This run uses the ASAP7 PDK with modified .lib files. The gates' delay, capacitance and power values were changed, so the results differ from those of the original ASAP7. The other PDK files (.lef, .gds, wire RC) are unchanged.

## src/rtl/serial_adder_ctrl_pkg.sv

```systemverilog
// Shared definitions for the bit-serial adder: FSM state encoding and the default operand width.
package serial_adder_ctrl_pkg;

    localparam int DEFAULT_WIDTH = 8;

    typedef enum logic [1:0] {
        S_IDLE = 2'd0,
        S_RUN  = 2'd1,
        S_DONE = 2'd2
    } state_e;

endpackage

```

## src/rtl/full_adder_always.sv

```systemverilog
// 1-bit full adder cell: s = a0 ^ a1 ^ c0, c1 = majority(a0, a1, c0).
module full_adder_always (
    input  logic a0,
    input  logic a1,
    input  logic c0,
    output logic s,
    output logic c1
);

    always_comb begin
        s  = a0 ^ a1 ^ c0;
        c1 = (a0 & a1) | (a0 & c0) | (a1 & c0);
    end

endmodule

```

## src/rtl/serial_adder_ctrl.sv

```systemverilog
// Bit-serial adder: feeds one operand bit pair per clock (LSB first) through a single full adder
// cell and presents a registered WIDTH-bit sum, carry-out and a one-cycle done pulse.
module serial_adder_ctrl
    import serial_adder_ctrl_pkg::*;
#(
    parameter int WIDTH = DEFAULT_WIDTH
) (
    input  logic             clk,
    input  logic             rst_n,
    input  logic             start,
    input  logic [WIDTH-1:0] a,
    input  logic [WIDTH-1:0] b,
    input  logic             cin,
    output logic             busy,
    output logic             done,
    output logic [WIDTH-1:0] sum,
    output logic             cout
);

    localparam int CNT_W = $clog2(WIDTH);
    localparam logic [CNT_W-1:0] LAST_BIT = CNT_W'(WIDTH - 1);

    state_e           state_q;
    logic [WIDTH-1:0] op_a_q;
    logic [WIDTH-1:0] op_b_q;
    logic [WIDTH-1:0] psum_q;
    logic [WIDTH-1:0] psum_d;
    logic [CNT_W-1:0] cnt_q;
    logic             carry_q;
    logic             busy_q;
    logic             done_q;
    logic [WIDTH-1:0] sum_q;
    logic             cout_q;
    logic             fa_s;
    logic             fa_c1;

    full_adder_always u_fa (
        .a0 (op_a_q[0]),
        .a1 (op_b_q[0]),
        .c0 (carry_q),
        .s  (fa_s),
        .c1 (fa_c1)
    );

    // Each new sum bit enters at the MSB, so after WIDTH shifts bit 0 lands in position 0.
    assign psum_d = {fa_s, psum_q[WIDTH-1:1]};

    always_ff @(posedge clk) begin
        if (!rst_n) begin
            state_q <= S_IDLE;
            op_a_q  <= '0;
            op_b_q  <= '0;
            psum_q  <= '0;
            cnt_q   <= '0;
            carry_q <= 1'b0;
            busy_q  <= 1'b0;
            done_q  <= 1'b0;
            sum_q   <= '0;
            cout_q  <= 1'b0;
        end else begin
            done_q <= 1'b0;
            case (state_q)
                S_IDLE, S_DONE: begin
                    if (start) begin
                        op_a_q  <= a;
                        op_b_q  <= b;
                        carry_q <= cin;
                        cnt_q   <= '0;
                        busy_q  <= 1'b1;
                        state_q <= S_RUN;
                    end else begin
                        busy_q  <= 1'b0;
                        state_q <= S_IDLE;
                    end
                end
                S_RUN: begin
                    op_a_q  <= {1'b0, op_a_q[WIDTH-1:1]};
                    op_b_q  <= {1'b0, op_b_q[WIDTH-1:1]};
                    psum_q  <= psum_d;
                    carry_q <= fa_c1;
                    if (cnt_q == LAST_BIT) begin
                        sum_q   <= psum_d;
                        cout_q  <= fa_c1;
                        busy_q  <= 1'b0;
                        done_q  <= 1'b1;
                        state_q <= S_DONE;
                    end else begin
                        cnt_q <= cnt_q + 1'b1;
                    end
                end
                default: begin
                    busy_q  <= 1'b0;
                    state_q <= S_IDLE;
                end
            endcase
        end
    end

    assign busy = busy_q;
    assign done = done_q;
    assign sum  = sum_q;
    assign cout = cout_q;

endmodule

```

## config.mk

```make
export PLATFORM = asap7
export DESIGN_NAME = serial_adder_ctrl
export DESIGN_NICKNAME = d
export VERILOG_FILES = /design/src/rtl/serial_adder_ctrl_pkg.sv /design/src/rtl/full_adder_always.sv /design/src/rtl/serial_adder_ctrl.sv
export SDC_FILE = /design/constraint.sdc
export NUM_CORES = 1
export LEC_CHECK = 0
export BUFFER_PORTS_ARGS = -buffer_cell BUFx2_ASAP7_75t_R
export CAP_MARGIN = 20
export CORE_MARGIN = 2
export CORE_UTILIZATION = 40
export CORNER = TC
export DETAILED_ROUTE_END_ITERATION = 10
export HOLD_SLACK_MARGIN = 2.0
export PLACE_DENSITY_LB_ADDON = 0.2
export SETUP_SLACK_MARGIN = 15.0
export SLEW_MARGIN = 10
export SYNTH_ARGS = -nofsm -noshare
export SYNTH_HDL_FRONTEND = slang
export SYNTH_HIERARCHICAL = 1
export SYNTH_MINIMUM_KEEP_SIZE = 0
export SYNTH_SLANG_ARGS = --single-unit
export TC_NLDM_LIB_FILES = /design/modified/asap7sc7p5t_AO_RVT_TT_nldm_211120.lib /design/modified/asap7sc7p5t_INVBUF_RVT_TT_nldm_220122.lib /design/modified/asap7sc7p5t_OA_RVT_TT_nldm_211120.lib /design/modified/asap7sc7p5t_SIMPLE_RVT_TT_nldm_211120.lib /design/modified/asap7sc7p5t_SEQ_RVT_TT_nldm_220123.lib
```

## constraint.sdc

```tcl
# times in ps, capacitances in fF
create_clock -name clk -period 270 [get_ports clk]
set_input_delay 27 -clock clk [delete_from_list [all_inputs] [get_ports clk]]
set_output_delay 27 -clock clk [all_outputs]
set_load 1 [all_outputs]
```

## asap7_excerpts/config.mk

```make
# Some lines of asap7/config.mk
# A value set with ?= is a default, which the design's own settings replace.
export DONT_USE_CELLS          = *x1p*_ASAP7* *xp*_ASAP7*
export DONT_USE_CELLS          += SDF* ICG*
export IO_PLACER_H             ?= M4
export IO_PLACER_V             ?= M5
export PLACE_DENSITY ?= 0.60
export MIN_ROUTING_LAYER       ?= M2
export MIN_CLK_ROUTING_LAYER   ?= M4
export MAX_ROUTING_LAYER       ?= M7
```

## asap7_excerpts/tech.lef

```lef
# Some lines of asap7/lef/asap7_tech_1x_201209.lef
LAYER M1
  TYPE ROUTING ;
  DIRECTION VERTICAL ;
  PITCH 0.036 ;
  WIDTH 0.018 ;
END M1
LAYER M2
  TYPE ROUTING ;
  DIRECTION HORIZONTAL ;
  WIDTH 0.018 ;
  PITCH 0.045 0.036 ;
END M2
LAYER M3
  TYPE ROUTING ;
  DIRECTION VERTICAL ;
  PITCH 0.036 ;
  WIDTH 0.018 ;
END M3
LAYER M4
  TYPE ROUTING ;
  DIRECTION HORIZONTAL ;
  PITCH 0.048 ;
  WIDTH 0.024 ;
END M4
LAYER M5
  TYPE ROUTING ;
  DIRECTION VERTICAL ;
  PITCH 0.048 ;
  WIDTH 0.024 ;
END M5
LAYER M6
  TYPE ROUTING ;
  DIRECTION HORIZONTAL ;
  PITCH 0.064 ;
  WIDTH 0.032 ;
END M6
LAYER M7
  TYPE ROUTING ;
  DIRECTION VERTICAL ;
  PITCH 0.064 ;
  WIDTH 0.032 ;
  TYPE ROUTING ;
  DIRECTION VERTICAL ;
END M7
# Some lines of asap7/lef/asap7sc7p5t_28_R_1x_220121a.lef
SITE asap7sc7p5t
  CLASS CORE ;
  SIZE 0.054 BY 0.270 ;
END asap7sc7p5t
```

## asap7_excerpts/setRC.tcl

```tcl
# Some lines of asap7/setRC.tcl
# Resistance in kohm and capacitance in fF, per um of wire. Final timing uses extracted values instead.
set_layer_rc -layer M2 -resistance 4.62311E-02 -capacitance 1.84542E-01
set_layer_rc -layer M3 -resistance 3.63251E-02 -capacitance 1.53955E-01
set_layer_rc -layer M4 -resistance 2.03083E-02 -capacitance 1.89434E-01
set_layer_rc -layer M5 -resistance 1.93005E-02 -capacitance 1.71593E-01
set_layer_rc -layer M6 -resistance 1.18619E-02 -capacitance 1.76146E-01
set_layer_rc -layer M7 -resistance 1.25311E-02 -capacitance 1.47030E-01
set_wire_rc -signal -resistance 3.23151E-02 -capacitance 1.73323E-01
set_wire_rc -clock -resistance 5.13971E-02 -capacitance 1.44549E-01
```

## asap7_excerpts/modified/cells.lib

```liberty
/* modified .lib (not the original values) */
/* Excerpt of the modified library that the flow read. Cells: for some kinds of gate, the type with
   the most total area after synthesis of run 1. Some cells of the worst setup path after layout of
   run 1 are included. Some of that path's arcs have their delay table, with only the index points
   near the path's slews and loads. Of an arc's conditions, only those that set its delay on the
   path are kept. Further tables are examples, with their first few index points only. All files
   have the units and conditions of the first. Other cells, attributes and tables are omitted. */
/* /design/modified/asap7sc7p5t_AO_RVT_TT_nldm_211120.lib (modified) */
library (asap7sc7p5t_AO_RVT_TT_nldm_211120) {
  delay_model : table_lookup;
  capacitive_load_unit (1,ff);
  leakage_power_unit : "1pW";
  time_unit : "1ps";
  voltage_unit : "1V";
  nom_voltage : 0.7;
  lu_table_template (delay_template_7x7_x1) {
    variable_1 : input_net_transition;
    variable_2 : total_output_net_capacitance;
  }
  power_lut_template (power_template_7x7_x1) {
    variable_1 : input_transition_time;
    variable_2 : total_output_net_capacitance;
  }
  cell (AO221x1_ASAP7_75t_R) {
    area : 0.1458;
    pin (Y) {
      direction : output;
      function : "(A1 * A2) + (B1 * B2) + (C)";
      max_capacitance : 46.08;
      timing () {
        related_pin : "C";
        timing_sense : positive_unate;
        timing_type : combinational;
        when : "(A1 * !A2 * B1 * !B2)";
        cell_fall (delay_template_7x7_x1) {
          index_1 ("5, 10");
          index_2 ("0.72, 1.44");
          values ( \
            "32.2693, 36.2106", \
            "33.6318, 37.5905" \
          );
        }
      }
    }
    pin (A1) {
      direction : input;
      capacitance : 0.401123;
    }
    pin (A2) {
      direction : input;
      capacitance : 0.371965;
    }
    pin (B1) {
      direction : input;
      capacitance : 0.440161;
    }
    pin (B2) {
      direction : input;
      capacitance : 0.412211;
    }
    pin (C) {
      direction : input;
      capacitance : 0.409409;
    }
  }
  cell (AO32x1_ASAP7_75t_R) {
    area : 0.11664;
    leakage_power () {
      value : 57.095;
    }
    pin (Y) {
      direction : output;
      function : "(A1 * A2 * A3) + (B1 * B2)";
      max_capacitance : 46.08;
      internal_power () {
        related_pin : "B2";
        when : "(!A1 * !A2 * !A3 * B1)";
        rise_power (power_template_7x7_x1) {
          index_1 ("5, 10");
          index_2 ("0.72, 1.44, 2.88");
          values ( \
            "0.096569, 0.100071, 0.10368", \
            "0.0941965, 0.0976585, 0.101358" \
          );
        }
      }
    }
    pin (A1) {
      direction : input;
      capacitance : 0.427039;
    }
    pin (A2) {
      direction : input;
      capacitance : 0.354341;
    }
    pin (A3) {
      direction : input;
      capacitance : 0.395528;
    }
    pin (B1) {
      direction : input;
      capacitance : 0.376593;
    }
    pin (B2) {
      direction : input;
      capacitance : 0.340963;
    }
  }
}
/* /design/modified/asap7sc7p5t_INVBUF_RVT_TT_nldm_220122.lib (modified) */
library (asap7sc7p5t_INVBUF_RVT_TT_nldm_211120) {
  lu_table_template (delay_template_7x7_x1) {
    variable_1 : input_net_transition;
    variable_2 : total_output_net_capacitance;
  }
  cell (BUFx2_ASAP7_75t_R) {
    area : 0.0729;
    leakage_power () {
      value : 53.2061;
    }
    pin (Y) {
      direction : output;
      function : "A";
      max_capacitance : 92.16;
    }
    pin (A) {
      direction : input;
      capacitance : 0.55565;
    }
  }
  cell (BUFx6f_ASAP7_75t_R) {
    area : 0.1458;
    pin (Y) {
      direction : output;
      function : "A";
      max_capacitance : 184.32;
      timing () {
        related_pin : "A";
        timing_sense : positive_unate;
        timing_type : combinational;
        cell_fall (delay_template_7x7_x1) {
          index_1 ("20, 40");
          index_2 ("2.88, 5.76, 11.52, 23.04");
          values ( \
            "32.9536, 36.3923, 42.2324, 52.6259", \
            "42.2742, 45.8836, 51.9265, 62.4053" \
          );
        }
      }
    }
    pin (A) {
      direction : input;
      capacitance : 1.25098;
    }
  }
  cell (INVx1_ASAP7_75t_R) {
    area : 0.04374;
    leakage_power () {
      value : 29.6721;
    }
    pin (Y) {
      direction : output;
      function : "!A";
      max_capacitance : 46.08;
      timing () {
        related_pin : "A";
        timing_sense : negative_unate;
        timing_type : combinational;
        cell_rise (delay_template_7x7_x1) {
          index_1 ("5, 10");
          index_2 ("0.72, 1.44, 2.88");
          values ( \
            "11.5349, 16.4349, 26.0111", \
            "14.5279, 19.3986, 28.9125" \
          );
        }
      }
    }
    pin (A) {
      direction : input;
      capacitance : 0.626127;
    }
  }
}
/* /design/modified/asap7sc7p5t_OA_RVT_TT_nldm_211120.lib (modified) */
library (asap7sc7p5t_OA_RVT_TT_nldm_211120) {
  lu_table_template (delay_template_7x7_x1) {
    variable_1 : input_net_transition;
    variable_2 : total_output_net_capacitance;
  }
  power_lut_template (power_template_7x7_x1) {
    variable_1 : input_transition_time;
    variable_2 : total_output_net_capacitance;
  }
  cell (OA211x2_ASAP7_75t_R) {
    area : 0.11664;
    leakage_power () {
      value : 85.5608;
    }
    pin (Y) {
      direction : output;
      function : "(A1 * B * C) + (A2 * B * C)";
      max_capacitance : 92.16;
      timing () {
        related_pin : "B";
        timing_sense : positive_unate;
        timing_type : combinational;
        when : "(A1 * A2 * C)";
        cell_fall (delay_template_7x7_x1) {
          index_1 ("5, 10, 20");
          index_2 ("1.44, 2.88, 5.76");
          values ( \
            "50.1787, 55.9117, 65.1039", \
            "52.6746, 58.4557, 67.5937", \
            "57.3942, 63.1474, 72.3473" \
          );
        }
      }
      internal_power () {
        related_pin : "C";
        when : "(!A1 * A2 * B)";
        rise_power (power_template_7x7_x1) {
          index_1 ("5, 10");
          index_2 ("1.44, 2.88, 5.76");
          values ( \
            "0.096699, 0.0998753, 0.103934", \
            "0.0956862, 0.098934, 0.103271" \
          );
        }
      }
    }
    pin (A1) {
      direction : input;
      capacitance : 0.507616;
    }
    pin (A2) {
      direction : input;
      capacitance : 0.537584;
    }
    pin (B) {
      direction : input;
      capacitance : 0.409564;
    }
    pin (C) {
      direction : input;
      capacitance : 0.420632;
    }
  }
}
/* /design/modified/asap7sc7p5t_SIMPLE_RVT_TT_nldm_211120.lib (modified) */
library (asap7sc7p5t_SIMPLE_RVT_TT_nldm_211120) {
  lu_table_template (delay_template_7x7_x1) {
    variable_1 : input_net_transition;
    variable_2 : total_output_net_capacitance;
  }
  cell (AND3x1_ASAP7_75t_R) {
    area : 0.08748;
    leakage_power () {
      value : 74.5624;
    }
    pin (Y) {
      direction : output;
      function : "(A * B * C)";
      max_capacitance : 46.08;
      timing () {
        related_pin : "A";
        timing_sense : positive_unate;
        timing_type : combinational;
        cell_fall (delay_template_7x7_x1) {
          index_1 ("10, 20, 40");
          index_2 ("0.72, 1.44, 2.88");
          values ( \
            "14.0716, 16.4592, 20.845", \
            "17.0561, 19.4644, 23.8679", \
            "21.1833, 23.7013, 28.2182" \
          );
        }
      }
    }
    pin (A) {
      direction : input;
      capacitance : 0.566165;
    }
    pin (B) {
      direction : input;
      capacitance : 0.530894;
    }
    pin (C) {
      direction : input;
      capacitance : 0.530198;
    }
  }
  cell (FAx1_ASAP7_75t_R) {
    area : 0.20412;
    leakage_power () {
      value : 123.07;
    }
    pin (CON) {
      direction : output;
      function : "(!A * !B) + (!A * !CI) + (!B * !CI)";
      max_capacitance : 46.08;
      timing () {
        related_pin : "A";
        timing_sense : negative_unate;
        timing_type : combinational;
        cell_rise (delay_template_7x7_x1) {
          index_1 ("5, 10");
          index_2 ("0.72, 1.44, 2.88");
          values ( \
            "22.1494, 28.6468, 41.5707", \
            "23.9944, 30.5538, 43.4618" \
          );
        }
      }
    }
    pin (SN) {
      direction : output;
      function : "(A * B * !CI) + (A * !B * CI) + (!A * B * CI) + (!A * !B * !CI)";
      max_capacitance : 46.08;
    }
    pin (A) {
      direction : input;
      capacitance : 1.46157;
    }
    pin (B) {
      direction : input;
      capacitance : 1.59737;
    }
    pin (CI) {
      direction : input;
      capacitance : 1.19557;
    }
  }
  cell (NAND2x2_ASAP7_75t_R) {
    area : 0.1458;
    leakage_power () {
      value : 144.152;
    }
    pin (Y) {
      direction : output;
      function : "(!A) + (!B)";
      max_capacitance : 92.16;
      timing () {
        related_pin : "A";
        timing_sense : negative_unate;
        timing_type : combinational;
        cell_rise (delay_template_7x7_x1) {
          index_1 ("5, 10, 20");
          index_2 ("1.44, 2.88, 5.76");
          values ( \
            "12.1634, 15.746, 22.4902", \
            "14.1618, 17.6955, 24.6502", \
            "18.4624, 22.0542, 28.9524" \
          );
        }
      }
    }
    pin (A) {
      direction : input;
      capacitance : 1.57608;
    }
    pin (B) {
      direction : input;
      capacitance : 1.67241;
    }
  }
  cell (NOR2x1_ASAP7_75t_R) {
    area : 0.08748;
    leakage_power () {
      value : 40.2108;
    }
    pin (Y) {
      direction : output;
      function : "(!A * !B)";
      max_capacitance : 46.08;
      timing () {
        related_pin : "A";
        timing_sense : negative_unate;
        timing_type : combinational;
        cell_rise (delay_template_7x7_x1) {
          index_1 ("5, 10, 20");
          index_2 ("0.72, 1.44, 2.88");
          values ( \
            "11.1104, 14.469, 21.0856", \
            "12.9104, 16.2955, 22.9465", \
            "15.7682, 19.535, 26.2217" \
          );
        }
      }
    }
    pin (A) {
      direction : input;
      capacitance : 0.89121;
    }
    pin (B) {
      direction : input;
      capacitance : 0.90529;
    }
  }
  cell (OR4x1_ASAP7_75t_R) {
    area : 0.10206;
    leakage_power () {
      value : 54.1844;
    }
    pin (Y) {
      direction : output;
      function : "(A) + (B) + (C) + (D)";
      max_capacitance : 46.08;
      timing () {
        related_pin : "A";
        timing_sense : positive_unate;
        timing_type : combinational;
        cell_rise (delay_template_7x7_x1) {
          index_1 ("5, 10, 20");
          index_2 ("0.72, 1.44, 2.88");
          values ( \
            "12.1468, 14.906, 20.1467", \
            "13.6723, 16.4183, 21.6639", \
            "16.2957, 19.0434, 24.2958" \
          );
        }
      }
    }
    pin (A) {
      direction : input;
      capacitance : 0.542519;
    }
    pin (B) {
      direction : input;
      capacitance : 0.502188;
    }
    pin (C) {
      direction : input;
      capacitance : 0.498477;
    }
    pin (D) {
      direction : input;
      capacitance : 0.516181;
    }
  }
}
/* /design/modified/asap7sc7p5t_SEQ_RVT_TT_nldm_220123.lib (modified) */
library (asap7sc7p5t_SEQ_RVT_TT_nldm_220123) {
  lu_table_template (delay_template_7x7) {
    variable_1 : input_net_transition;
    variable_2 : total_output_net_capacitance;
  }
  power_lut_template (passive_power_template_7x1) {
    variable_1 : input_transition_time;
  }
  cell (DFFHQNx1_ASAP7_75t_R) {
    area : 0.2916;
    leakage_power () {
      value : 135.545;
    }
    pin (QN) {
      direction : output;
      function : "IQN";
      max_capacitance : 46.08;
    }
    pin (CLK) {
      direction : input;
      capacitance : 0.318073;
      internal_power () {
        when : "(!D * !QN)";
        fall_power (passive_power_template_7x1) {
          index_1 ("5, 10");
          values ( \
            "0.390209, 0.387875" \
          );
        }
      }
    }
    pin (D) {
      direction : input;
      capacitance : 0.374411;
    }
    ff (IQN,IQNN) {
      clocked_on : "CLK";
      next_state : "!D";
    }
  }
  cell (DFFHQNx2_ASAP7_75t_R) {
    area : 0.30618;
    pin (QN) {
      direction : output;
      function : "IQN";
      max_capacitance : 92.16;
      timing () {
        related_pin : "CLK";
        timing_sense : non_unate;
        timing_type : rising_edge;
        cell_fall (delay_template_7x7) {
          index_1 ("20, 40, 80, 160");
          index_2 ("2.88, 5.76, 11.52");
          values ( \
            "76.218, 86.7384, 102.116", \
            "82.5559, 93.0805, 108.461", \
            "91.3092, 101.835, 117.22", \
            "102.954, 113.471, 128.855" \
          );
        }
      }
    }
    pin (CLK) {
      direction : input;
      capacitance : 0.318156;
    }
    pin (D) {
      direction : input;
      capacitance : 0.374549;
    }
    ff (IQN,IQNN) {
      clocked_on : "CLK";
      next_state : "!D";
    }
  }
}
```

# results with the modified .lib
* After elaboration in Yosys (flattened, before gate mapping)
Index checks and enable logic that the tools add are counted.
Storage, ports and cells: bits in registers 41
Operators by class: $add $sub $neg 1, reductions and logical operators 7, equality and inequality tests 6, multiplexer cells 16, bitwise operators 7
Operators by type and width (number):
- one-hot mux 8 bit (2 select lines) | 2
- two-way mux 8 bit | 2
- two-way mux 3 bit | 2
- != test 2 bit (second input constant) | 3
- one-hot mux 3 bit (2 select lines) | 1
- AND reduction 2 bit | 3
- two-way mux 1 bit | 5
- one-hot mux 1 bit (2 select lines) | 2
- one-hot mux 2 bit (2 select lines) | 1
- adder 3 x 1 -> 3 bit (second input constant) | 1
- bitwise AND 1 bit | 3
- == test 3 bit (second input constant) | 1
- AND reduction 3 bit | 1
- == test 2 x 1 -> 1 bit (second input constant) | 1
- == test 2 bit (second input constant) | 1
- zero test 2 bit | 1
- two-way mux 2 bit | 1
- OR 1 bit | 2
- nonzero test 2 bit | 1
- OR reduction 2 bit | 1
- bitwise XOR 1 bit | 2

* Depth between registers and ports, before layout
Gate-level depths: netlist of run 1.
depth after elaboration 4, mapped depth 5, mapped depth without buffers 5

* Modules after synthesis
Netlist of run 1, hierarchy kept.
Modules (own cells, without submodules):
- serial_adder_ctrl | times used 1, sequential area each 11.372 µm², area each 26.171 µm², cells an instance 201
- full_adder_always | times used 1, sequential area each 0.000 µm², area each 0.350 µm², cells an instance 3

* Worst setup path after synthesis of run 1
Ideal clock, no wire load.
path type reg2reg, from reg state_q[0], to reg cout_q (netlist: cout), cell stages (with the launch flop) 6, arrival time 255.6 ps, path slack -8.9 ps, data required time 246.8 ps, period minus slack after synthesis 278.9 ps, path buffers 2, library setup time 23.2 ps, cell sequence DFFHQNx1 INVx3 BUFx6f AND4x1 BUFx6f OA211x2
On the way: longest elaborated chain between the ends 2
RTL lines:
- from (decl) | RTL line serial_adder_ctrl.sv:23 | state_e state_q;
- from (signal assigned) | RTL line serial_adder_ctrl.sv:50 | state_q <= S_IDLE;
- from (signal assigned) | RTL line serial_adder_ctrl.sv:70 | state_q <= S_RUN;
- from (signal assigned) | RTL line serial_adder_ctrl.sv:73 | state_q <= S_IDLE;
- == test 2 x 1 -> 1 bit | RTL line serial_adder_ctrl.sv:62 | case (state_q)
- AND reduction 2 bit (no source line)
- to (signal assigned) | RTL line serial_adder_ctrl.sv:59 | cout_q <= 1'b0;
- to (signal assigned) | RTL line serial_adder_ctrl.sv:83 | cout_q <= fa_c1;
- to (decl) | RTL line serial_adder_ctrl.sv:33 | logic cout_q;
No other way between the ends. A chain may end at the register's enable or synchronous reset.

* Final worst setup path of run 1
from reg state_q[0], to reg carry_q
On the way: longest elaborated chain between the ends 4, elaborated cells on any way between the ends 8, classes of those cells 3 x eq/ne; 1 x mux; 4 x reduce/logical
RTL lines:
- == test 2 bit / zero test 2 bit (equally long branches) | RTL line serial_adder_ctrl.sv:62
- OR reduction 2 bit | RTL line serial_adder_ctrl.sv:62
- != test 2 bit (no source line) / nonzero test 2 bit (equally long branches)
- AND reduction 2 bit (no source line)
- to (signal assigned) | RTL line serial_adder_ctrl.sv:67 | carry_q <= cin;
- to (decl) | RTL line serial_adder_ctrl.sv:29 | logic carry_q;
Several ways; a longest one is shown, not always the timed one.

* Use of the excerpt's cells after synthesis of run 1
Cells by type:
- DFFHQNx1 | number 39, area of all instances 11.372 µm²
- OA211x2 | number 34, area of all instances 3.966 µm²
- AO32x1 | number 15, area of all instances 1.750 µm²
- INVx1 | number 37, area of all instances 1.618 µm²
- BUFx2 | number 16, area of all instances 1.166 µm²
- OR4x1 | number 9, area of all instances 0.919 µm²
- AND3x1 | number 5, area of all instances 0.437 µm²
- BUFx6f | number 2, area of all instances 0.292 µm²
- FAx1 | number 1, area of all instances 0.204 µm²
- NOR2x1 | number 2, area of all instances 0.175 µm²
- AO221x1 | number 1, area of all instances 0.146 µm²
- NAND2x2 | number 1, area of all instances 0.146 µm²
- other types (12) | number 42, area of all instances 4.330 µm²
- all cells | number 204, area of all instances 26.521 µm²

* Slew, load and delay along the final worst setup path of run 1
With extracted wires. A load is pins plus wire; the timer also models wire resistance, so a delay can differ from the table's value at that load.
Start of the path: path type reg2reg, launch clock arrival 82.3 ps
Arcs:
- DFFHQNx2 | arc CLK->QN, edge in and out rise->fall, wire delay to the input 0.0 ps, input transition 45.0 ps, output load 3.78 fF, cell delay 86.8 ps, output arrival 169.1 ps
- BUFx6f | arc A->Y, edge in and out fall->fall, wire delay to the input 0.2 ps, input transition 38.4 ps, output load 12.19 fF, cell delay 51.1 ps, output arrival 220.4 ps
- BUFx6f | arc A->Y, edge in and out fall->fall, wire delay to the input 1.2 ps, input transition 31.3 ps, output load 4.45 fF, cell delay 40.0 ps, output arrival 261.6 ps
- AND3x1 | arc A->Y, edge in and out fall->fall, wire delay to the input 0.2 ps, input transition 16.4 ps, output load 0.93 fF, cell delay 16.6 ps, output arrival 278.5 ps
- AO221x1 | arc C->Y, edge in and out fall->fall, wire delay to the input 0.1 ps, input transition 9.9 ps, output load 0.52 fF, cell delay 32.5 ps, output arrival 311.1 ps
- OA211x2 | arc B->Y, edge in and out fall->fall, wire delay to the input 0.0 ps, input transition 11.9 ps, output load 0.64 fF, cell delay 50.4 ps, output arrival 361.5 ps
At the end point: arrival time 361.5 ps, data required time 349.3 ps, path slack -12.2 ps

# results with the modified .lib
==> results of run 1 <==
## cells in the final DEF (no fill, tap or decap), drive strengths merged
| cell type | n |
|---|---|
| BUF | 67 |
| INV | 42 |
| DFFHQN | 39 |
| OA211 | 34 |
| OA21 | 18 |
| AO32 | 15 |
| OR4 | 9 |
| AO21 | 7 |
| AND3 | 5 |
| AND2 | 5 |
| NAND2 | 4 |
| NOR2 | 2 |
| OA31 | 2 |
| AND4 | 2 |
| OR3 | 1 |
| AO221 | 1 |
| OA221 | 1 |
| AOI21 | 1 |
| FA | 1 |
## critical path, stage by stage, from the launching register on
cell and delay [ps]:
DFFHQNx2_ASAP7_75t_R 87, BUFx6f_ASAP7_75t_R 51, BUFx6f_ASAP7_75t_R 40, AND3x1_ASAP7_75t_R 17, AO221x1_ASAP7_75t_R 32, OA211x2_ASAP7_75t_R 50
## sequential cells by signal, summed over array words and instances (netlist names)
signal,count
psum_q,7
cnt_q,3
sum,8
carry_q,1
done,1
op_b_q,8
cout,1
state_q,2
op_a_q,8
## metal layers
layer,vias to the layer above,wire [um],GRT usage
M6,0,0,0
M3,117,253,0.0827
M5,0,22,0.0151
M1,831,-,-
M4,24,46,0.0160
M2,1111,253,0.116
M7,-,0,0
## area by class of cell
| type | instances | area [um^2] | share of cell area |
|---|---|---|---|
| Clock inverter | 1 | 0.0437 | 0.00130 |
| Clock buffer | 7 | 0.744 | 0.0222 |
| Tap cell | 58 | 1.69 | 0.0504 |
| Inverter | 41 | 1.94 | 0.0578 |
| Multi-Input combinational cell | 108 | 12.2 | 0.362 |
| Sequential cell | 39 | 11.4 | 0.339 |
| Timing Repair Buffer | 60 | 5.58 | 0.166 |
## through the flow
stage	hold slack [ps]	util	cell area [um^2]	worst slack [ps]	TNS, ps
6_report	17.2	0.533	33.5	-12.2	-54.2
5_1_grt	13.7	0.533	33.5	-19.2	-231
4_1_cts	13.5	0.533	33.5	-10.6	-40.7
3_5_place_dp	85.9	0.475	29.9	4.53	0
3_3_place_gp	86.6	0.475	29.9	5.79	0
2_1_floorplan	58.2	-	26.6	-4.72	-37.7
## kinds of logic after synthesis
family / after synthesis / synth area share
AO/OA/AOI/OAI: 79 / 0.343
buffers and inverters: 60 / 0.130
flip-flops: 39 / 0.429
AND/OR/NAND/NOR: 25 / 0.0907
adder cells (fa/ha/maj): 1 / 0.00770
## timing repair
item | 4_1_cts | 5_1_grt
hold endpoints to repair | 16 | 0
setup buffers | 3 | 0
hold buffers | 16 | 0
endpoints found under the setup margin | 35 | 37
pin swaps | 7 | 5
gates resized for setup | 27 | 0
gates cloned | 4 | 0
## worst min-delay path by stage
stage,from,end,slack [ps],cells after the start
4_1_cts,start,op_a_q[7],14,3
2_1_floorplan,start,op_a_q[7],58,2
3_5_place_dp,a[7],op_a_q[7],86,3
3_3_place_gp,a[7],op_a_q[7],87,3
5_1_grt,b[7],op_b_q[7],14,4
6_report,start,op_a_q[7],17,3
## where the power goes
group | switching [mW] | leakage [nW] | internal [mW] | total (mW)
registers | 0.00375 | 5.15 | 0.123 | 0.127
clock network | 0.0447 | 0.361 | 0.0408 | 0.0855
logic | 0.0300 | 11.3 | 0.0298 | 0.0598
==> run summary, run 1 <==
Final Worst Setup Slack: -12.2 ps
Die H: 12.1 um
Count of filler cells inserted in the layout: 341
Maximum clock frequency: 3.54 GHz
Main flop type after synthesis: DFFHQNx1_ASAP7_75t_R
Hold crit path type: in2reg
Vias in the first global route: 1838
Post-synth top cells: DFFHQNx1_ASAP7_75t_R, INVx1_ASAP7_75t_R, OA211x2_ASAP7_75t_R
Num CTS Buffers: 5
Post-route clock period utilization: 1.05
Worst setup path end: carry_q
Required arrival time at the worst endpoint: 349 ps
Cells after DPL: 283
Detailed-placement wirelength estimate: 371 um
Power per Cell Area: 8120 mW/mm^2
Pin count of the biggest net entering global routing: 34
RSZ-0062 raised after global routing: yes
Register-to-register setup slack: -12 ps
WL final: 575 um
Critical path origin: state_q[0]
Unique cell type count in the Yosys netlist: 24
CTS root buf: BUFx2_ASAP7_75t_R
Worst IR Drop VDD: 1850 uV
Endpoint of the lowest-slack register-to-register path: carry_q
Slew margin rel.: 0.466
Sequential area share after synthesis: 0.429
Overall power consumption: 0.272 mW
Yosys warnings: 33
Type of origin of the critical path: flop
Post-layout net count: 276
Clock tree from TritonCTS: built
Crit path capture type: flop
Worst reg2reg path startpoint: state_q[0]
Largest area contributor in the netlist: DFFHQNx1_ASAP7_75t_R
Placeable Area: 63.0 um^2
Count of inserted antenna diode cells: 0
1st-pass router iterations: 4
Initial DRC count: 95
Leakage power: 16.8 nW
Proportion of layout cells with a drive suffix above 1: 0.535
Global routing usage summed across all routing layers: 0.0470
Mapped Cells: 204
Total number of vias: 2083
Final Non-Filler Cells: 314
Count of boundary I/O pins: 31
Number of storage elements in the synthesis netlist: 39
Clock sinks: 39
Area fraction of the dominant cell type after synthesis: 0.429
Kind of critical path: reg2reg
Buffers from clock root to sink, at most: 2
Hold Vio Cnt, Final: 0
Most frequently used cell type in the post-synthesis netlist: DFFHQNx1_ASAP7_75t_R
Shortest period the worst path allows: 282 ps
CP Max Fanout: 7
Antenna Nets Post-Route: 0
Area grow syn2layout: 26.5%
Fraction of registers with async set/reset: 0
Mean instance size in the synthesized netlist: 0.130 um^2
Standard-cell rows: 29
Outcome: finished with violations
Count of H-tree levels built during CTS: 2
Gr ovfl total: 0
Clock Skew: 6.73 ps
Cell area after technology mapping: 26.5 um^2
Via density per instance: 6.63
Number of cell instances on the worst register-to-register path: 5
Residual DRC count: 0
I/O Buffers: 30
Cells taking the most area after synthesis: DFFHQNx1_ASAP7_75t_R, OA211x2_ASAP7_75t_R, OA21x2_ASAP7_75t_R
Worst-path clk slew: 45 ps
Transition time of the tightest slew-check pin: 171 ps
Post-Synthesis Net Count: 225
WP data arrival: 362 ps
Starting utilization of the core area: 0.421
Die W: 12.1 um
First-pass GRT wire length: 918 um
Max-cap violations: 0
Weighted congestion reported at the end of routability-driven placement: 0.528
Max-slew violation count: 0
Violated checks: negative setup slack
Worst-Skew Late Latency: 83 ps
Routed wire length per instance: 1.83 um
Die Footprint: 147 um^2
Setup violation total in the final timing report: 22
Power figures use the tool's default switching activity.
==> run 2: changes to the inputs <==
- CELL_PAD_IN_SITES_DETAIL_PLACEMENT: unset -> 1
- CELL_PAD_IN_SITES_GLOBAL_PLACEMENT: unset -> 1
- SETUP_SLACK_MARGIN: 15.0 -> unset
- clock period: 270 -> 265 ps (I/O delays scaled with it)
# results with the modified .lib
==> run summary, run 2 (synthesis gave the netlist of run 1 again) <==
Register-to-register setup slack: -23 ps (-11 ps)
Cell depth of the worst hold path: 3 (unchanged)
Kind of critical path: reg2reg
RSZ-0062 raised after global routing: yes
Gr ovfl total: 0 (unchanged)
Power per Cell Area: 7990 mW/mm^2 (-1.5%)
1st-pass router iterations: 4 (unchanged)
Count of H-tree levels built during CTS: 2 (unchanged)
Post-layout util: 0.537 (+0.00416)
Worst-Skew Late Latency: 84 ps (about the same)
Worst IR Drop VDD: 1550 uV (-16%)
Clock sinks: 39 (unchanged)
Slowest stage delay, CP: 87 ps (about the same)
Most common cell after layout, fill and taps aside: BUFx2_ASAP7_75t_R
Shortest period the worst path allows: 288 ps (+5.52 ps)
Pint: 0.190 mW (-2.2%)
Area taken by multi-input logic gates: 12.3 um^2 (+0.84%)
Final Worst Setup Slack: -22.7 ps (-10.5 ps)
Most frequent cells in the layout: BUFx2_ASAP7_75t_R, DFFHQNx1_ASAP7_75t_R, INVx1_ASAP7_75t_R
Pin count of the biggest net entering global routing: 21 (-38%)
Hold Vio Cnt, Final: 0 (unchanged)
Routed wire length per instance: 2.07 um (+13%)
Transition time of the tightest slew-check pin: 93.3 ps (-77.5 ps)
Max-slew violation count: 0 (unchanged)
Num CTS Buffers: 5 (unchanged)
Antenna Nets Post-Route: 0 (unchanged)
Clock Skew: 8.84 ps (+2.11 ps)
Standard-cell rows: 29 (unchanged)
Outcome: finished with violations
Total number of vias: 2204 (+5.8%)
Standard cell with the maximum stage delay on the critical path: DFFHQNx2_ASAP7_75t_R
Count of inserted antenna diode cells: 0 (unchanged)
Sequential share of power: 0.479 (+0.013)
Setup violation total in the final timing report: 33 (+50%)
Initial DRC count: 80 (-16%)
Post-layout net count: 283 (+2.5%)
Clock power frac: 0.290 (-0.024)
Weighted congestion reported at the end of routability-driven placement: 0.514 (-2.6%)
Proportion of layout cells with a drive suffix above 1: 0.551 (+0.0162)
Length of routed M3 wiring: 350 um (+38%)
CP delay by family, top: buffers and inverters
Worst-path clk slew: 47 ps (+2 ps)
Worst reg2reg path startpoint: state_q[0]
Gate power share: 0.231 (+0.011)
Net load switching power: 0.0805 mW (+2.7%)
Die Footprint: 147 um^2 (unchanged)
I/O Buffers: 30 (unchanged)
Crit path capture type: flop
WL M2: 241 um (-4.7%)
Residual DRC count: 0 (unchanged)
Area of all placed cells without fillers: 33.8 um^2 (+0.78%)
Register Area: 11.4 um^2 (unchanged)
Starting utilization of the core area: 0.421 (unchanged)
Global routing usage summed across all routing layers: 0.0533 (+0.00623)
WL final: 664 um (+15%)
CP Max Fanout: 8 (+1)
CTS root buf: BUFx2_ASAP7_75t_R
Count of filler cells inserted in the layout: 460 (+35%)
Number of cell instances on the worst register-to-register path: 4 (-1)
Placement-stage cell area: 30.1 um^2 (+0.58%)
Via density per instance: 6.87 (+3.5%)
Worst hold start: start
Endpoint of the lowest-slack register-to-register path: op_b_q[2]
Worst min-delay path endpoint: op_b_q[7]
Type of origin of the critical path: flop
Required arrival time at the worst endpoint: 346 ps (-3 ps)
Placeable Area: 63.0 um^2 (unchanged)
Cell-by-cell listing of the critical path: BUFx6f -> BUFx4 -> OA211x2 -> OA21x2
Hold slack final: 18.1 ps (+0.848 ps)
Post-route clock period utilization: 1.09 (+0.0406)
Worst Path Buf+Inv: 2 (unchanged)
First-pass GRT wire length: 1.03 mm (+12%)
Critical path origin: state_q[0]
Clock tree from TritonCTS: built
Max-cap violations: 0 (unchanged)
Count of boundary I/O pins: 31 (unchanged)
Final Non-Filler Cells: 321 (+2.2%)
Die W: 12.1 um (unchanged)
Switching Share: 0.298 (+0.0100)
Violated checks: negative setup slack
Buffers from clock root to sink, at most: 2 (unchanged)
Die H: 12.1 um (unchanged)
Detailed-placement wirelength estimate: 435 um (+17%)
WP data arrival: 369 ps (+7 ps)
Vias in the first global route: 2113 (+15%)
Leakage power: 16.8 nW (about the same)
M4 Wirelength: 46 um (unchanged)
Area grow syn2layout: 27.5%
Cells after DPL: 285 (+0.71%)
Slew margin rel.: 0.708 (+0.242)
Hold crit path type: in2reg
Maximum clock frequency: 3.48 GHz (-1.9%)
run 2: power by group through the flow:
stage | clock, mW | sequential, mW | combinational, mW
2_1_floorplan | 0 | 0.135 | 0.0382
3_3_place_gp | 0 | 0.135 | 0.0470
3_5_place_dp | 0 | 0.135 | 0.0483
4_1_cts | 0.0795 | 0.129 | 0.0606
5_1_grt | 0.0844 | 0.130 | 0.0656
6_report | 0.0782 | 0.129 | 0.0625
run 2: what timing repair did:
action / in CTS / in global routing
hold buffers: 17 / 0
hold endpoints to repair: 17 / 0
cloned: 4 / 3
setup buffers: 4 / 0
resized for setup: 20 / 1
endpoints found under the setup margin: 14 / 36
pin swaps: 7 / 0
run 2: layer usage:
layer  vias up  GRT usage  part of all wire
M3         109      0.116              0.53
M5           2     0.0186             0.039
M4          25     0.0214             0.069
M1         848          -                 -
M6           0          0                 0
M7           -          0                 0
M2        1220      0.101              0.36
run 2: worst max-delay path by stage:
stage	to	slack, ps	depth (start not counted)
3_3_place_gp	sum[7]	1	5
6_report	op_b_q[2]	-23	4
5_1_grt	busy	-29	3
4_1_cts	busy	-17	3
3_5_place_dp	sum[7]	-4	5
2_1_floorplan	cout	-10	5
run 2: worst register-to-register path: stages (launching register included):
cell and delay, ps:
DFFHQNx2_ASAP7_75t_R 87, BUFx6f_ASAP7_75t_R 53, BUFx4_ASAP7_75t_R 58, OA211x2_ASAP7_75t_R 50, OA21x2_ASAP7_75t_R 36
run 2: area by class of cell:
cell class | instances | area share
Tap cell | 58 | 0.0500
Inverter | 41 | 0.0574
Sequential cell | 39 | 0.337
Multi-Input combinational cell | 109 | 0.363
Clock buffer | 8 | 0.0203
Timing Repair Buffer | 66 | 0.173
run 2: through the flow:
step	setup WS [ps]	total power, mW	TNS, ps
floorplan	-9.72	0.173	-77.7
global placement	1.46	0.182	0
detailed placement	-4.03	0.183	-4.12
CTS	-16.7	0.270	-60.0
global route	-28.7	0.280	-366
finish	-22.7	0.270	-253
==> run 3: changes to the inputs <==
- clock period: 265 -> 310 ps (I/O delays scaled with it)
# results with the modified .lib
==> run summary, run 3 (synthesis gave the netlist of run 1 again) <==
Outcome: finished, final reports clean
Slew margin rel.: 0.347 (-0.361)
Worst-path clk slew: 47 ps (about the same)
Worst IR Drop VDD: 1520 uV (-1.7%)
Area taken by multi-input logic gates: 11.9 um^2 (-3.3%)
Count of inserted antenna diode cells: 0 (unchanged)
Antenna Nets Post-Route: 0 (unchanged)
Area grow syn2layout: 19.7%
Most frequent cells in the layout: BUFx2_ASAP7_75t_R, DFFHQNx1_ASAP7_75t_R, INVx1_ASAP7_75t_R
Die W: 12.1 um (unchanged)
Worst-Skew Late Latency: 82 ps (-2 ps)
Count of boundary I/O pins: 31 (unchanged)
Hold crit path type: in2reg
Pin count of the biggest net entering global routing: 40 (+90%)
I/O Buffers: 30 (unchanged)
Worst setup path end: cout
Hold slack final: 21.2 ps (+3.14 ps)
Die H: 12.1 um (unchanged)
Clock sinks: 39 (unchanged)
Count of filler cells inserted in the layout: 449 (-2.4%)
Max-slew violation count: 0 (unchanged)
Required arrival time at the worst endpoint: 374 ps (+28 ps)
Post-route clock period utilization: 0.964 (-0.122)
Endpoint of the lowest-slack register-to-register path: cout
RSZ-0062 raised after global routing: no
WP data arrival: 363 ps (-6 ps)
Standard-cell rows: 29 (unchanged)
Global routing usage summed across all routing layers: 0.0473 (-0.00600)
Pint: 0.164 mW (-14%)
Residual DRC count: 0 (unchanged)
Number of cell instances on the worst register-to-register path: 4 (unchanged)
Gr ovfl total: 0 (unchanged)
Hold Vio Cnt, Final: 0 (unchanged)
Most common cell after layout, fill and taps aside: BUFx2_ASAP7_75t_R
Crit path capture type: flop
Transition time of the tightest slew-check pin: 209 ps (+115 ps)
Net load switching power: 0.0666 mW (-17%)
Worst reg2reg path startpoint: state_q[0]
Clock tree from TritonCTS: built
Clock power frac: 0.324 (+0.034)
Vias in the first global route: 1953 (-7.6%)
CP Max Fanout: 12 (+4)
Total number of vias: 2045 (-7.2%)
Register-to-register setup slack: 11 ps (+34 ps)
Slowest stage delay, CP: 84 ps (-3 ps)
Num CTS Buffers: 5 (unchanged)
CTS root buf: BUFx2_ASAP7_75t_R
Die Footprint: 147 um^2 (unchanged)
Gate power share: 0.197 (-0.034)
Weighted congestion reported at the end of routability-driven placement: 0.529 (+2.8%)
Maximum clock frequency: 3.35 GHz (-3.7%)
Leakage power: 15.2 nW (-9.2%)
Shortest period the worst path allows: 299 ps (+11.1 ps)
Via density per instance: 6.70 (-2.3%)
Final Worst Setup Slack: 11.1 ps (+33.9 ps)
Placeable Area: 63.0 um^2 (unchanged)
Register Area: 11.4 um^2 (-0.13%)
Type of origin of the critical path: flop
WL final: 581 um (-13%)
Buffers from clock root to sink, at most: 2 (unchanged)
Critical path origin: state_q[0]
Detailed-placement wirelength estimate: 397 um (-8.7%)
Standard cell with the maximum stage delay on the critical path: DFFHQNx1_ASAP7_75t_R
Initial DRC count: 124 (+55%)
Clock Skew: 6.97 ps (-1.87 ps)
Proportion of layout cells with a drive suffix above 1: 0.506 (-0.0453)
1st-pass router iterations: 4 (unchanged)
Power per Cell Area: 7260 mW/mm^2 (-9.1%)
Max-cap violations: 0 (unchanged)
Post-layout net count: 267 (-5.7%)
Setup violation total in the final timing report: 0 (-100%)
Switching Share: 0.289 (-0.00896)
Starting utilization of the core area: 0.421 (unchanged)
Routed wire length per instance: 1.90 um (-7.9%)
Kind of critical path: reg2reg
First-pass GRT wire length: 929 um (-9.8%)
Cell-by-cell listing of the critical path: INVx3 -> BUFx3 -> AND4x1 -> OA211x2
Sequential share of power: 0.479 (about the same)
Total negative slack: 0 ps (+253 ps)
Count of H-tree levels built during CTS: 2 (unchanged)
DP Worst Slack: 13.1 ps (+17.2 ps)
## run 3: cell types whose count changed in the layout (fill, tap and decap cells not counted), sizes merged
cell,delta
NAND2,-1
BUF,-14
AND4,-1
AND2,-1
INV,+1
## run 3: what timing repair did
item / 4_1_cts / 5_1_grt
hold buffers: 13 / 3
gates resized for setup: 1 / 3
setup endpoints to repair: 1 / 19
gates cloned: 0 / 1
pin swaps: 0 / 1
setup buffers: 1 / 1
endpoints found under the hold margin: 13 / 3
## run 3: power groups by stage
stage	Combinational (mW)	Sequential, mW	Clock (mW)
floorplan	0.0327	0.115	0
global placement	0.0396	0.115	0
detailed placement	0.0404	0.115	0
CTS	0.0436	0.110	0.0763
global route	0.0481	0.111	0.0804
finish	0.0455	0.110	0.0747
## run 3: how the worst min path moves through the flow
stage               slack (ps)         to   from  depth (start not counted)
finish                      21  op_a_q[7]  start                          3
global route                16  op_b_q[7]  start                          3
CTS                          2  op_a_q[5]   a[5]                          3
detailed placement          91  op_b_q[7]   b[7]                          3
global placement            91  op_b_q[7]   b[7]                          3
floorplan                   62  op_a_q[7]  start                          2
## run 3: layout make-up
cell class                      instances  area share
Clock buffer                            7      0.0234
Clock inverter                          1     0.00138
Inverter                               41      0.0601
Multi-Input combinational cell        106       0.373
Sequential cell                        39       0.358
Tap cell                               58      0.0533
Timing Repair Buffer                   53       0.130
## run 3: layer usage
metal	routed length [um]	global-route usage	up-vias
M5	25	0.0164	0
M4	45	0.0206	21
M1	-	-	811
M7	0	0	-
M2	223	0.100	1119
M6	0	0	0
M3	287	0.0929	94
## run 3: through the flow
step / instances / area [um^2] / utilization / power, mW
finish: 305 / 31.8 / 0.504 / 0.231
global route: 305 / 31.8 / 0.504 / 0.239
CTS: 300 / 31.3 / 0.496 / 0.230
detailed placement: 278 / 29.4 / 0.467 / 0.156
global placement: 278 / 29.4 / 0.467 / 0.155
floorplan: 204 / 26.5 / - / 0.148
## run 3: worst max-delay path: cells and delay by family (launching register included)
family | cells | cell delay (ps)
compound gates | 1 | 56
flops | 1 | 84
simple gates | 1 | 61
buf+inv | 2 | 78
